<file path="src/rtl/bmp_frame_writer.sv">
// rtl/bmp_frame_writer.sv - decoder pixel stream to linear frame-memory write requests
module bmp_frame_writer #(
    parameter int          ADDR_W     = 20,
    parameter int          FIFO_DEPTH = 16,
    parameter int unsigned BASE_ADDR  = 0
) (
    input  logic              clk,
    input  logic              rst_n,
    input  logic              decode_val,
    input  logic [15:0]       decode_Xaddress,
    input  logic [15:0]       decode_Yaddress,
    input  logic [23:0]       decode_data,
    input  logic              decod_done,
    input  logic [15:0]       img_width,
    input  logic [15:0]       img_height,
    input  logic              flip_v,
    output logic              mem_wr_req,
    output logic [ADDR_W-1:0] mem_wr_addr,
    output logic [23:0]       mem_wr_data,
    input  logic              mem_wr_ready,
    output logic              frame_done,
    output logic              overflow,
    output logic              oor_err
);

    localparam int PW = (FIFO_DEPTH > 1) ? $clog2(FIFO_DEPTH) : 1;
    localparam int CW = PW + 1;

    typedef enum logic [2:0] {IDLE, RUN, DRAIN, DONE, WAITLO} state_t;

    state_t      state;
    logic [15:0] width_q;
    logic [15:0] height_q;
    logic        flip_q;

    logic              s1_valid;
    logic              s1_oor;
    logic [ADDR_W-1:0] s1_addr;
    logic [23:0]       s1_data;

    logic [ADDR_W-1:0] fifo_addr [FIFO_DEPTH];
    logic [23:0]       fifo_data [FIFO_DEPTH];
    logic [PW-1:0]     wr_ptr;
    logic [PW-1:0]     rd_ptr;
    logic [CW-1:0]     count;

    logic              accept;
    logic              start;
    logic [15:0]       eff_w;
    logic [15:0]       eff_h;
    logic              eff_flip;
    logic [15:0]       row;
    logic              oor_calc;
    logic [31:0]       sum;
    logic              push_req;
    logic              push;
    logic              pop;

    // The first pixel of a frame is computed with the live geometry, since it is latched that same cycle.
    assign start    = (state == IDLE) && decode_val;
    assign accept   = decode_val && ((state == IDLE) || (state == RUN) || (state == DRAIN));
    assign eff_w    = (state == IDLE) ? img_width  : width_q;
    assign eff_h    = (state == IDLE) ? img_height : height_q;
    assign eff_flip = (state == IDLE) ? flip_v     : flip_q;

    // Row selection, range check and linear address for the incoming pixel.
    always_comb begin
        row      = eff_flip ? (eff_h - 16'd1 - decode_Yaddress) : decode_Yaddress;
        oor_calc = (decode_Xaddress >= eff_w) || (decode_Yaddress >= eff_h);
        sum      = ({16'd0, row} * {16'd0, eff_w}) + {16'd0, decode_Xaddress} + 32'(BASE_ADDR);
    end

    assign push_req   = s1_valid && !s1_oor;
    assign pop        = (count != '0) && mem_wr_ready;
    assign push       = push_req && ((count != CW'(FIFO_DEPTH)) || pop);
    assign mem_wr_req = (count != '0);
    assign mem_wr_addr = mem_wr_req ? fifo_addr[rd_ptr] : '0;
    assign mem_wr_data = mem_wr_req ? fifo_data[rd_ptr] : '0;

    // Frame sequencing, geometry latch, done pulse and sticky error flags.
    always_ff @(posedge clk or negedge rst_n) begin
        if (!rst_n) begin
            state      <= IDLE;
            width_q    <= '0;
            height_q   <= '0;
            flip_q     <= 1'b0;
            frame_done <= 1'b0;
            overflow   <= 1'b0;
            oor_err    <= 1'b0;
        end else begin
            frame_done <= 1'b0;
            case (state)
                IDLE: if (decode_val) begin
                    state    <= RUN;
                    width_q  <= img_width;
                    height_q <= img_height;
                    flip_q   <= flip_v;
                end
                RUN:    if (decod_done) state <= DRAIN;
                DRAIN:  if (!s1_valid && (count == '0)) begin
                    state      <= DONE;
                    frame_done <= 1'b1;
                end
                DONE:   state <= WAITLO;
                WAITLO: if (!decod_done) state <= IDLE;
                default: state <= IDLE;
            endcase
            if (start) begin
                overflow <= 1'b0;
                oor_err  <= 1'b0;
            end else begin
                if (push_req && !push) overflow <= 1'b1;
                if (s1_valid && s1_oor) oor_err <= 1'b1;
            end
        end
    end

    // Stage 1: register the computed address, range verdict and pixel data.
    always_ff @(posedge clk or negedge rst_n) begin
        if (!rst_n) begin
            s1_valid <= 1'b0;
            s1_oor   <= 1'b0;
            s1_addr  <= '0;
            s1_data  <= '0;
        end else begin
            s1_valid <= accept;
            if (accept) begin
                s1_oor  <= oor_calc;
                s1_addr <= sum[ADDR_W-1:0];
                s1_data <= decode_data;
            end
        end
    end

    // FIFO bookkeeping; a push into a full FIFO is allowed when the head leaves the same cycle.
    always_ff @(posedge clk or negedge rst_n) begin
        if (!rst_n) begin
            wr_ptr <= '0;
            rd_ptr <= '0;
            count  <= '0;
        end else begin
            if (push) wr_ptr <= wr_ptr + 1'b1;
            if (pop)  rd_ptr <= rd_ptr + 1'b1;
            case ({push, pop})
                2'b10:   count <= count + 1'b1;
                2'b01:   count <= count - 1'b1;
                default: count <= count;
            endcase
        end
    end

    // FIFO storage needs no reset; the pointers define which entries are live.
    always_ff @(posedge clk) begin
        if (push) begin
            fifo_addr[wr_ptr] <= s1_addr;
            fifo_data[wr_ptr] <= s1_data;
        end
    end

endmodule

</file>
<file path="config.mk">
export PLATFORM = asap7
export DESIGN_NAME = bmp_frame_writer
export DESIGN_NICKNAME = d
export VERILOG_FILES = /design/src/rtl/bmp_frame_writer.sv
export SDC_FILE = /design/constraint.sdc
export NUM_CORES = 1
export LEC_CHECK = 0
export BUFFER_PORTS_ARGS = -buffer_cell BUFx2_ASAP7_75t_R
export CAP_MARGIN = 10
export CORE_UTILIZATION = 37
export CORNER = BC
export CTS_CLUSTER_DIAMETER = 5
export DETAILED_ROUTE_END_ITERATION = 10
export PLACE_DENSITY_LB_ADDON = 0.2
export SLEW_MARGIN = 10
export SYNTH_ARGS = -nofsm -noshare
export SYNTH_HDL_FRONTEND = slang
export SYNTH_SLANG_ARGS = --single-unit
</file>
<file path="constraint.sdc">
# times in ps, capacitances in fF
create_clock -name clk -period 2510 [get_ports clk]
set_input_delay 753 -clock clk [delete_from_list [all_inputs] [get_ports clk]]
set_output_delay 753 -clock clk [all_outputs]
set_load 1 [all_outputs]
</file>
* Word-level counts from Yosys, hierarchy flattened
Memory sizes are Yosys's and may differ from the RTL's.
Index checks and enable logic that the tools add are counted.
** Word-level totals
- Register bits :: 98
- Bits in latches :: 0
- Bits in writable memories :: 704
- Memory bits (read-only) :: 0
- Input port bits :: 94
- Logic and storage cells :: 80
- Memories kept :: 2
** Memories
- fifo_data :: depth 16, width 24, read ports 1, clocked after Yosys merged registers in 0, wr ports 1, RTL line 42 : logic [23:0] fifo_data [FIFO_DEPTH];
- fifo_addr :: depth 16, width 20, read ports 1, clocked after Yosys merged registers in 0, wr ports 1, RTL line 41 : logic [ADDR_W-1:0] fifo_addr [FIFO_DEPTH];
** Cells by class
- $add $sub $neg :: 7
- $mul :: 1
- Div/mod/pow operators :: 0
- Order comparisons :: 2
- Equality and inequality tests :: 11
- Shift-type cells :: 0
- Mux-type cells :: 20
- Bitwise logic cells :: 0
- Reduce and logical (&&, ||, !) cells :: 23
** Operators with widths (count)
- $mux 16 :: 3
- $ge 16x16->1 :: 2
- $mux 24 :: 1
- $add 20x16->20 :: 1
- $mul 16x16->20 :: 1
- $mux 20 :: 1
- $sub 16x1->16 const B :: 1
- $sub 16x16->16 :: 1
- $pmux 3 s5 :: 1
- $mux 3 :: 4
- $pmux 5 s2 :: 1
- $mux 1 :: 9
- $add 4x1->4 const B :: 2
- $logic_and 1x1->1 :: 8
- $eq 3x2->1 const B :: 2
- $ne 2x2->1 const B :: 3
- $reduce_bool 2->1 :: 3
- $add 5x1->5 const B :: 1
- $logic_not 5->1 :: 1
- $ne 5x5->1 const B :: 1
- $reduce_bool 5->1 :: 1
- $sub 5x1->5 const B :: 1
- $logic_or 1x1->1 :: 4
- $reduce_and 4->1 :: 1
- other kinds (8) :: 10

* Depth between registers and ports, before layout
Gate-level depths: netlist (run 1).
- Word-level depth :: 8
- Mapped depth :: 43
- Gate-level depth less buffers :: 41

* Worst setup path before layout (run 1)
OpenSTA, ideal clock, no wires.
- Path kind :: input to register
- Start :: input port decode_Yaddress[0]
- End :: register s1_addr[19]
- Arrival :: 1675.5 ps
- Setup slack :: 819.8 ps
- Stages :: 38
- Path buffers :: 2
- Cells stage by stage :: BUFx2 > OR3x1 > AND2x2 > FAx1 > INVx1 > NAND2x1 > AO32x1 > AO31x2 > AO222x2 > BUFx6f > NAND2x1 > OR5x1 > OA211x2 > NAND2x1 > AND2x2 > FAx1 > FAx1 > INVx1 > [2 not listed] > FAx1 > FAx1 > XNOR2x2 > XNOR2x2 > XNOR2x2 > XNOR2x2 > OR3x1 > AND4x1 > OR4x1 > AND3x1 > OR3x1 > OA211x2 > OR3x1 > AO21x2 > AND3x2 > OR3x1 > NAND3x1 > AO31x2
** Between the ends
- Word-level cells in the longest chain between the ends :: 4
** RTL lines
- from (decl) :: RTL line 11 : input logic [15:0] decode_Yaddress,
- $sub 16x16->16 :: RTL line 68 : row = eff_flip ? (eff_h - 16'd1 - decode_Yaddress) : decode_Yaddress;
- $mux 16 * :: RTL line 68
- $mul 16x16->20 * :: RTL line 70 : sum = ({16'd0, row} * {16'd0, eff_w}) + {16'd0, decode_Xaddress} + 32'(BASE_ADDR);
- $add 20x16->20 * :: RTL line 70
- to (signal assigned) :: RTL line 129 : s1_addr <= sum[ADDR_W-1:0];
- to (decl) :: RTL line 38 : logic [ADDR_W-1:0] s1_addr;
Mark *: on every way between the ends. The rest lies on a longest branch, timed or not.
A chain may end at the register's enable or synchronous reset.

* Worst setup path after layout (run 1)
Same ends and word-level chain as after synthesis.

==> results_dict.tcl, run 1 <==
set metrics [dict create \
    die-area_mm2 0.00202 \
    netlist_area_um2 683 \
    rsz0062_at_grt "false" \
    clockBufferDepth 3 \
    grt_pass1_vias 43500 \
    totalWireLength_um 18500 \
    status "finished clean" \
    fillCellCount 8801 \
    clock_latency_ps 89 \
    port_buffers 141 \
    worst_slack_ps 834 \
    antennaDiodeCount 0 \
    dpl.hpwl_um 10600 \
    row_count 158 \
    ios 142 \
    period_needed_ps 1676 \
    mostFrequentLayoutCell "DFFHQNx1" \
    yosysWarnings 1 \
    crit_fanout 7 \
    syn_area_per_cell_um2 0.127 \
    drc 0 \
    crit_path_max_incr_delay_ps 59 \
    synthFlopType "DFFHQNx1" \
    fmax_mhz 597 \
    hold_viol 0 \
    async_flop_share 0.122 \
    drt_iter0_drc 896 \
    critical_path_arrival_ps 1739 \
    cts-root-buf "BUFx16f" \
    end_kind "flop" \
    required_ps 2573 \
    placed_cell_area_um2 677 \
    final_cell_mix "DFFHQNx1, AND3x1, AOI21x1" \
    grt.total_usage 0.109 \
    seq_area_frac_synth 0.355 \
    synth_area_leaders "DFFHQNx1, AOI21x1, AND3x1, BUFx2, DFFASRHQNx1" \
    floorplan.initialDensity 0.373 \
    timing.final.crit_share 0.668 \
    ys_ff_latch 802 \
    ant_nets 0 \
    worstPathBufferInverterCount 3 \
    cp-start-kind "input pin" \
    cts_buffers 132 \
    skew_ps 12.6 \
    clk_pin_slew_ps 9 \
    routedWlPerCell_um 3.22 \
    cts_resized 0 \
    numClockSinks 802 \
    place_ws_ps 762 \
    cpLargestDelayFamily "simple AND/OR/NAND/NOR gates" \
    fp.dieH_um 45.0 \
    cts_tree "built" \
    die_w_um 45.0 \
    fin_tns_setup_ps 0 \
    via_per_inst 8.44 \
    drv_slew 0 \
    netlist_instances 5368 \
    grt_first_pass_wirelength_um 27100 \
    grt_max_degree 133 \
    slew_headroom 0.133 \
    dr.pass1.iters 4 \
    holdWs_ps 35.2 \
    crit_path_frequent_cell "FAx1" \
    place_congestion 0.576 \
    finalSetupViolations 0 \
    num_vias 48600 \
    synth_top_cell_by_area "DFFHQNx1" \
    worst_pin_slew_ps 277 \
    finalNetCount 5502 \
    multi_input_area_um2 386 \
    min_path_type "flop to flop" \
    core_area_mm2 0.00183 \
    design_area_um2 755 \
    seq_area_um2 242 \
    h-tree-depth 4 \
    syn_to_final_growth_pct 10.6 \
    synth_top_area_frac 0.301 \
    grt_overflow_total 0 \
    crit_slowest_cell "FAx1" \
    final_layout_size_suffix_gt1_frac 0.285 \
    path_class "input pin to flop" \
    drv_cap 0 \
    cts_setup_buffers 0 \
    netlist-cell-type-count 49 \
    cts_hold_buf 0 \
]
-- layout make-up --
| class | count | share of cell area |
|---|---|---|
| multi-input cells | 3640 | 0.511 |
| inverters | 398 | 0.0232 |
| clock inverters | 34 | 0.00684 |
| repair buffers | 191 | 0.0207 |
| tie cells | 98 | 0.00568 |
| clock buffers | 204 | 0.0963 |
| flip-flops and latches | 802 | 0.321 |
| well taps | 396 | 0.0153 |
-- stage by stage --
step | cells | utilization
floorplan | 5465 | -
global placement | 5523 | 0.369
detailed placement | 5525 | 0.370
CTS | 5763 | 0.412
global route | 5763 | 0.412
finish | 5763 | 0.412
-- synthesized netlist by cell type (8+ instances only) --
master,number
AOI21x1,684
AND2x2,362
OR2x2,78
OR3x1,123
OR4x1,11
NAND2x1,274
OA211x2,211
AND4x1,32
OAI21x1,56
FAx1,145
INVx1,398
MAJx2,32
NOR2x1,124
DFFHQNx1,704
OA21x2,238
DFFASRHQNx1,98
AND3x1,689
XNOR2x2,84
XOR2x2,40
AO21x1,375
AOI211x1,8
BUFx2,516
-- path summary, 6_finish.rpt --
| kind | from | endpoint | depth (start not counted) | slack (ps) |
|---|---|---|---|---|
| worst min-delay path | fifo_data[10][6]$_DFFE_PP_ | fifo_data[10][6]$_DFFE_PP_ | 1 | 35 |
| worst max register to register | state[1]$_DFFE_PN0P_ | s1_addr[19]$_DFFE_PN0P_ | 36 | 1317 |
| worst min register to register | fifo_data[10][6]$_DFFE_PP_ | fifo_data[10][6]$_DFFE_PP_ | 1 | 35 |
| min in group asynchronous | rst_n | height_q[10]$_DFFE_PN0P_ | 1 | 674 |
| max in group asynchronous | rst_n | s1_data[3]$_DFFE_PN0P_ | 3 | 1653 |
| worst max-delay path | decode_Yaddress[0] | s1_addr[19]$_DFFE_PN0P_ | 35 | 834 |
-- sequential cells by signal, indices dropped and copies added, names as in the netlist --
signal      flops
s1_oor          1
s1_valid        1
fifo_addr     320
rd_ptr          4
frame_done      1
count           5
s1_data        24
oor_err         1
overflow        1
state           3
s1_addr        20
height_q       16
width_q        16
flip_q          1
fifo_data     384
wr_ptr          4
-- layer usage --
metal,wire (um),share of wire,GRT usage,up-vias
M1,-,-,-,17600
M5,300,0.016,0.0154,2
M4,1490,0.080,0.0255,301
M2,7490,0.40,0.261,28500
M3,9250,0.50,0.227,2302
M7,0,0,0,-
M6,0,0,0,0
-- cells by family (layout without fill, tap and decap cells) --
family | Yosys count | in the layout | share of synthesized area
buffers and inverters | 925 | 827 | 0.0825
flip-flops | 802 | 802 | 0.355
other | 1 | 98 | 0.0000641
adder cells (fa/ha/maj) | 177 | 177 | 0.0495
AND/OR/NAND/NOR | 1720 | 1720 | 0.223
AO/OA/AOI/OAI | 1616 | 1616 | 0.260
XOR/XNOR | 127 | 127 | 0.0299
Power of run 1 is not shown: default switching activity piles up to over one toggle a cycle in this logic, so the estimate is an artifact.
==> inputs of run 2 (changes only) <==
Clock period 2510 ps to 1730 ps, I/O delays scaled along.
==> run 2 against run 1 <==
The run now ends with max-slew violations unresolved. Via count up 0.20%. Critical path depth is the same. Setup slack worse by 540 ps. Utilization is 0.18 points higher. Flip-flop and latch count stayed put. First-iteration DRC count is 9.2% higher. Non-clock buffer count up 1. Largest cell class unchanged.
==> results_dict.tcl, run 2 (synthesis gave the netlist of run 1 again) <==
set metrics [dict create \
    status "finished with violations" \
    violations "max-slew violations" \
    fp.dieH_um 45.0 \
    antennaDiodeCount 0 \
    required_ps 1795 \
    cts_buffers 134 \
    grt_pass1_vias 43500 \
    skew_ps 15.4 \
    crit_path_frequent_cell "FAx1" \
    drt_iter0_drc 978 \
    ios 142 \
    rsz0062_at_grt "false" \
    cts_hold_buf 0 \
    port_buffers 141 \
    cts_tree "built" \
    final_layout_size_suffix_gt1_frac 0.286 \
    finalNetCount 5505 \
    fin_tns_setup_ps 0 \
    grt_max_degree 131 \
    crit_fanout 7 \
    placed_cells 5526 \
    crit_path_max_incr_delay_ps 57 \
    cts-root-buf "BUFx16f" \
    critical_path_arrival_ps 1500 \
    worst_pin_slew_ps 474 \
    place_congestion 0.575 \
    floorplan.initialDensity 0.373 \
    die_w_um 45.0 \
    grt_overflow_total 0 \
    die-area_mm2 0.00202 \
    dr.pass1.iters 6 \
    period_needed_ps 1435 \
    final_cells 5772 \
    multi_input_area_um2 386 \
    routedWlPerCell_um 3.22 \
    finalSetupViolations 0 \
    clock_latency_ps 93 \
    syn_to_final_growth_pct 11.0 \
    dpl.hpwl_um 10600 \
    totalWireLength_um 18600 \
    core_area_mm2 0.00183 \
    via_per_inst 8.44 \
    clockBufferDepth 3 \
    numClockSinks 802 \
    seq_area_um2 242 \
    fillCellCount 8626 \
    h-tree-depth 4 \
    drv_slew 70 \
    fmax_mhz 697 \
    mostFrequentLayoutCell "DFFHQNx1" \
    top_regs "fifo_data x384, fifo_addr x320, s1_data x24" \
    cts_resized 0 \
    cp-start-kind "input pin" \
    crit_slowest_cell "FAx1" \
    grt_first_pass_wirelength_um 27200 \
    path_class "input pin to flop" \
    slew_headroom -0.482 \
    timing.final.crit_share 0.829 \
    hold_viol 0 \
    drv_cap 0 \
    regMostFlops "fifo_data" \
    final_cell_mix "DFFHQNx1, AND3x1, AOI21x1" \
    cts_setup_buffers 0 \
    clk_pin_slew_ps 8 \
    num_vias 48700 \
    row_count 158 \
    min_path_type "flop to flop" \
    ant_nets 0 \
    final_util 0.414 \
    grt.total_usage 0.109 \
    drc 0 \
    end_kind "flop" \
    largest_register_ffs 384 \
]
[run 2: cell types whose count changed in the layout (fill, tap and decap cells not counted), sizes merged]
cell | before | now
BUF | 395 | 390
INV | 425 | 428
CKINVDC | 7 | 18
[run 2: worst paths after layout]
path	startpoint	endpoint	slack, ps	cells after the start
max	decode_Yaddress[0]	s1_addr[19]$_DFFE_PN0P_	295	35
min	fifo_addr[12][19]$_DFFE_PP_	fifo_addr[12][19]$_DFFE_PP_	35	1
max reg2reg	state[0]$_DFFE_PN0P_	s1_addr[19]$_DFFE_PN0P_	544	36
min reg2reg	fifo_addr[12][19]$_DFFE_PP_	fifo_addr[12][19]$_DFFE_PP_	35	1
max in group asynchronous	rst_n	s1_data[3]$_DFFE_PN0P_	1109	3
min in group asynchronous	rst_n	height_q[11]$_DFFE_PN0P_	442	1
[run 2: worst max-delay path, delay by kind of cell]
family	cells	cell delay, ps
and+or+nand+nor	16	394
adders and majority gates	7	312
AOI/OAI and AO/OA	5	117
xor gates and xnor gates	4	99
buffers and inverters	3	52
[run 2: layout make-up]
type                    count  share of cell area
multi-input cells        3640               0.509
flip-flops and latches    802               0.320
clock buffers             198              0.0926
inverters                 398              0.0231
repair buffers            192              0.0211
well taps                 396              0.0152
clock inverters            48              0.0141
tie cells                  98             0.00565
[run 2: through the flow]
step           setup slack [ps]  area [um2]  hold WS (ps)
2_1_floorplan               274         687          34.0
3_3_place_gp                225         677          34.8
3_5_place_dp                220         677          35.0
4_1_cts                     311         758          35.4
5_1_grt                     270         758          35.8
6_report                    295         758          35.0
[run 2: per-layer routing]
layer / vias up / routed length (um) / GRT usage
M1: 17600 / - / -
M2: 28400 / 7550 / 0.263
M3: 2449 / 9170 / 0.225
M4: 303 / 1520 / 0.0254
M5: 0 / 353 / 0.0178
M6: 0 / 0 / 0
M7: - / 0 / 0
Power of run 2 is left out for the same reason.
==> inputs of run 3 (changes only) <==
Clock period 1730 ps to 1390 ps, I/O delays scaled along.
==> run 3 against run 2 <==
The run now ends clean. Routed wire length down 0.54%. Clock skew down 0.90 ps. Register-to-register slack worse by 330 ps. Critical path depth up 1. Flip-flop and latch count unchanged. Global-route usage down 0.079 points. Sequential share of layout area about the same. Cell count about the same.
==> results_dict.tcl, run 3 (synthesis gave the netlist of run 1 again) <==
set metrics [dict create \
    grt_first_pass_wirelength_um 27000 \
    drv_slew 0 \
    hold_viol 0 \
    drv_cap 0 \
    cts_buffers 135 \
    dpl.hpwl_um 10500 \
    die_w_um 45.0 \
    required_ps 1452 \
    path_class "input pin to flop" \
    top_regs "fifo_data x384, fifo_addr x320, s1_data x24" \
    end_kind "flop" \
    clock_latency_ps 89 \
    grt_max_degree 156 \
    final_layout_size_suffix_gt1_frac 0.286 \
    largest_register_ffs 384 \
    ant_nets 0 \
    ios 142 \
    totalWireLength_um 18500 \
    wl_m3_um 9130 \
    dr.pass1.iters 4 \
    wl_m2_um 7330 \
    fin_tns_setup_ps 0 \
    period_needed_ps 1333 \
    grt_pass1_vias 43200 \
    syn_to_final_growth_pct 11.0 \
    mostFrequentLayoutCell "DFFHQNx1" \
    cts_setup_buffers 0 \
    rsz0062_at_grt "false" \
    status "finished clean" \
    num_vias 48700 \
    drc 0 \
    cts_tree "built" \
    finalSetupViolations 0 \
    slew_headroom 0.108 \
    cts_hold_buf 0 \
    whs_path_depth 1 \
    die-area_mm2 0.00202 \
    crit_fanout 6 \
    antennaDiodeCount 0 \
    floorplan.initialDensity 0.373 \
    final_cell_mix "DFFHQNx1, AND3x1, AOI21x1" \
    wl_m4_um 1690 \
    numClockSinks 802 \
    via_per_inst 8.44 \
    grt.total_usage 0.108 \
    cp-start-kind "input pin" \
    place_congestion 0.572 \
    h-tree-depth 4 \
    worst_pin_slew_ps 285 \
    rr_worst_depth 36 \
    critical_path_arrival_ps 1395 \
    design_area_um2 758 \
    regMostFlops "fifo_data" \
    min_path_type "flop to flop" \
    fp.dieH_um 45.0 \
    skew_ps 14.5 \
    drt_iter0_drc 993 \
    port_buffers 141 \
    placed_cell_area_um2 677 \
    cts_resized 0 \
    crit_path_max_incr_delay_ps 57 \
    routedWlPerCell_um 3.21 \
    cts-root-buf "BUFx16f" \
    finalNetCount 5504 \
    fmax_mhz 750 \
    timing.final.crit_share 0.959 \
    crit_slowest_cell "FAx1" \
    core_area_mm2 0.00183 \
    row_count 158 \
    clk_pin_slew_ps 9 \
    clockBufferDepth 3 \
    grt_overflow_total 0 \
    crit_path_frequent_cell "FAx1" \
]
run 3: metrics by stage:
stage | instances | hold slack, ps | util | worst slack [ps]
floorplan | 5465 | 34.0 | - | 35.8
global placement | 5523 | 34.8 | 0.369 | -15.3
detailed placement | 5523 | 35.0 | 0.369 | -19.7
CTS | 5770 | 35.4 | 0.414 | 70.9
global route | 5771 | 35.9 | 0.414 | 33.2
finish | 5771 | 35.0 | 0.414 | 57.4
run 3: routing by layer:
metal	global-route usage	share of wire	vias to the layer above
M7	0	0	-
M6	0	0	0
M5	0.0168	0.019	0
M4	0.0269	0.091	307
M3	0.224	0.49	2614
M2	0.260	0.40	28200
M1	-	-	17600
run 3: critical path: cells and delay by family:
| kind | cells | cell delay [ps] |
|---|---|---|
| AOI/OAI and AO/OA | 5 | 116 |
| xor gates and xnor gates | 4 | 99 |
| adders and majority gates | 7 | 314 |
| buffers and inverters | 4 | 54 |
| and+or+nand+nor | 16 | 388 |
run 3: final timing paths:
path | startpoint | end | slack [ps]
min | fifo_data[8][11]$_DFFE_PP_ | fifo_data[8][11]$_DFFE_PP_ | 35
max | img_height[0] | s1_addr[19]$_DFFE_PN0P_ | 57
max reg2reg | state[1]$_DFFE_PN0P_ | s1_addr[19]$_DFFE_PN0P_ | 216
min in group asynchronous | rst_n | width_q[10]$_DFFE_PN0P_ | 339
min reg2reg | fifo_data[8][11]$_DFFE_PP_ | fifo_data[8][11]$_DFFE_PP_ | 35
max in group asynchronous | rst_n | s1_data[5]$_DFFE_PN0P_ | 873
run 3: area by class of cell:
cell class	instances	area [um2]
clock buffer	188	71.9
clock inverter	59	9.05
fill	8666	1070
inverter	398	17.5
multi-input combinational	3640	386
sequential	802	242
tap	396	11.5
tie	98	4.29
timing repair buffer	190	15.6
Power of run 3 is left out for the same reason.
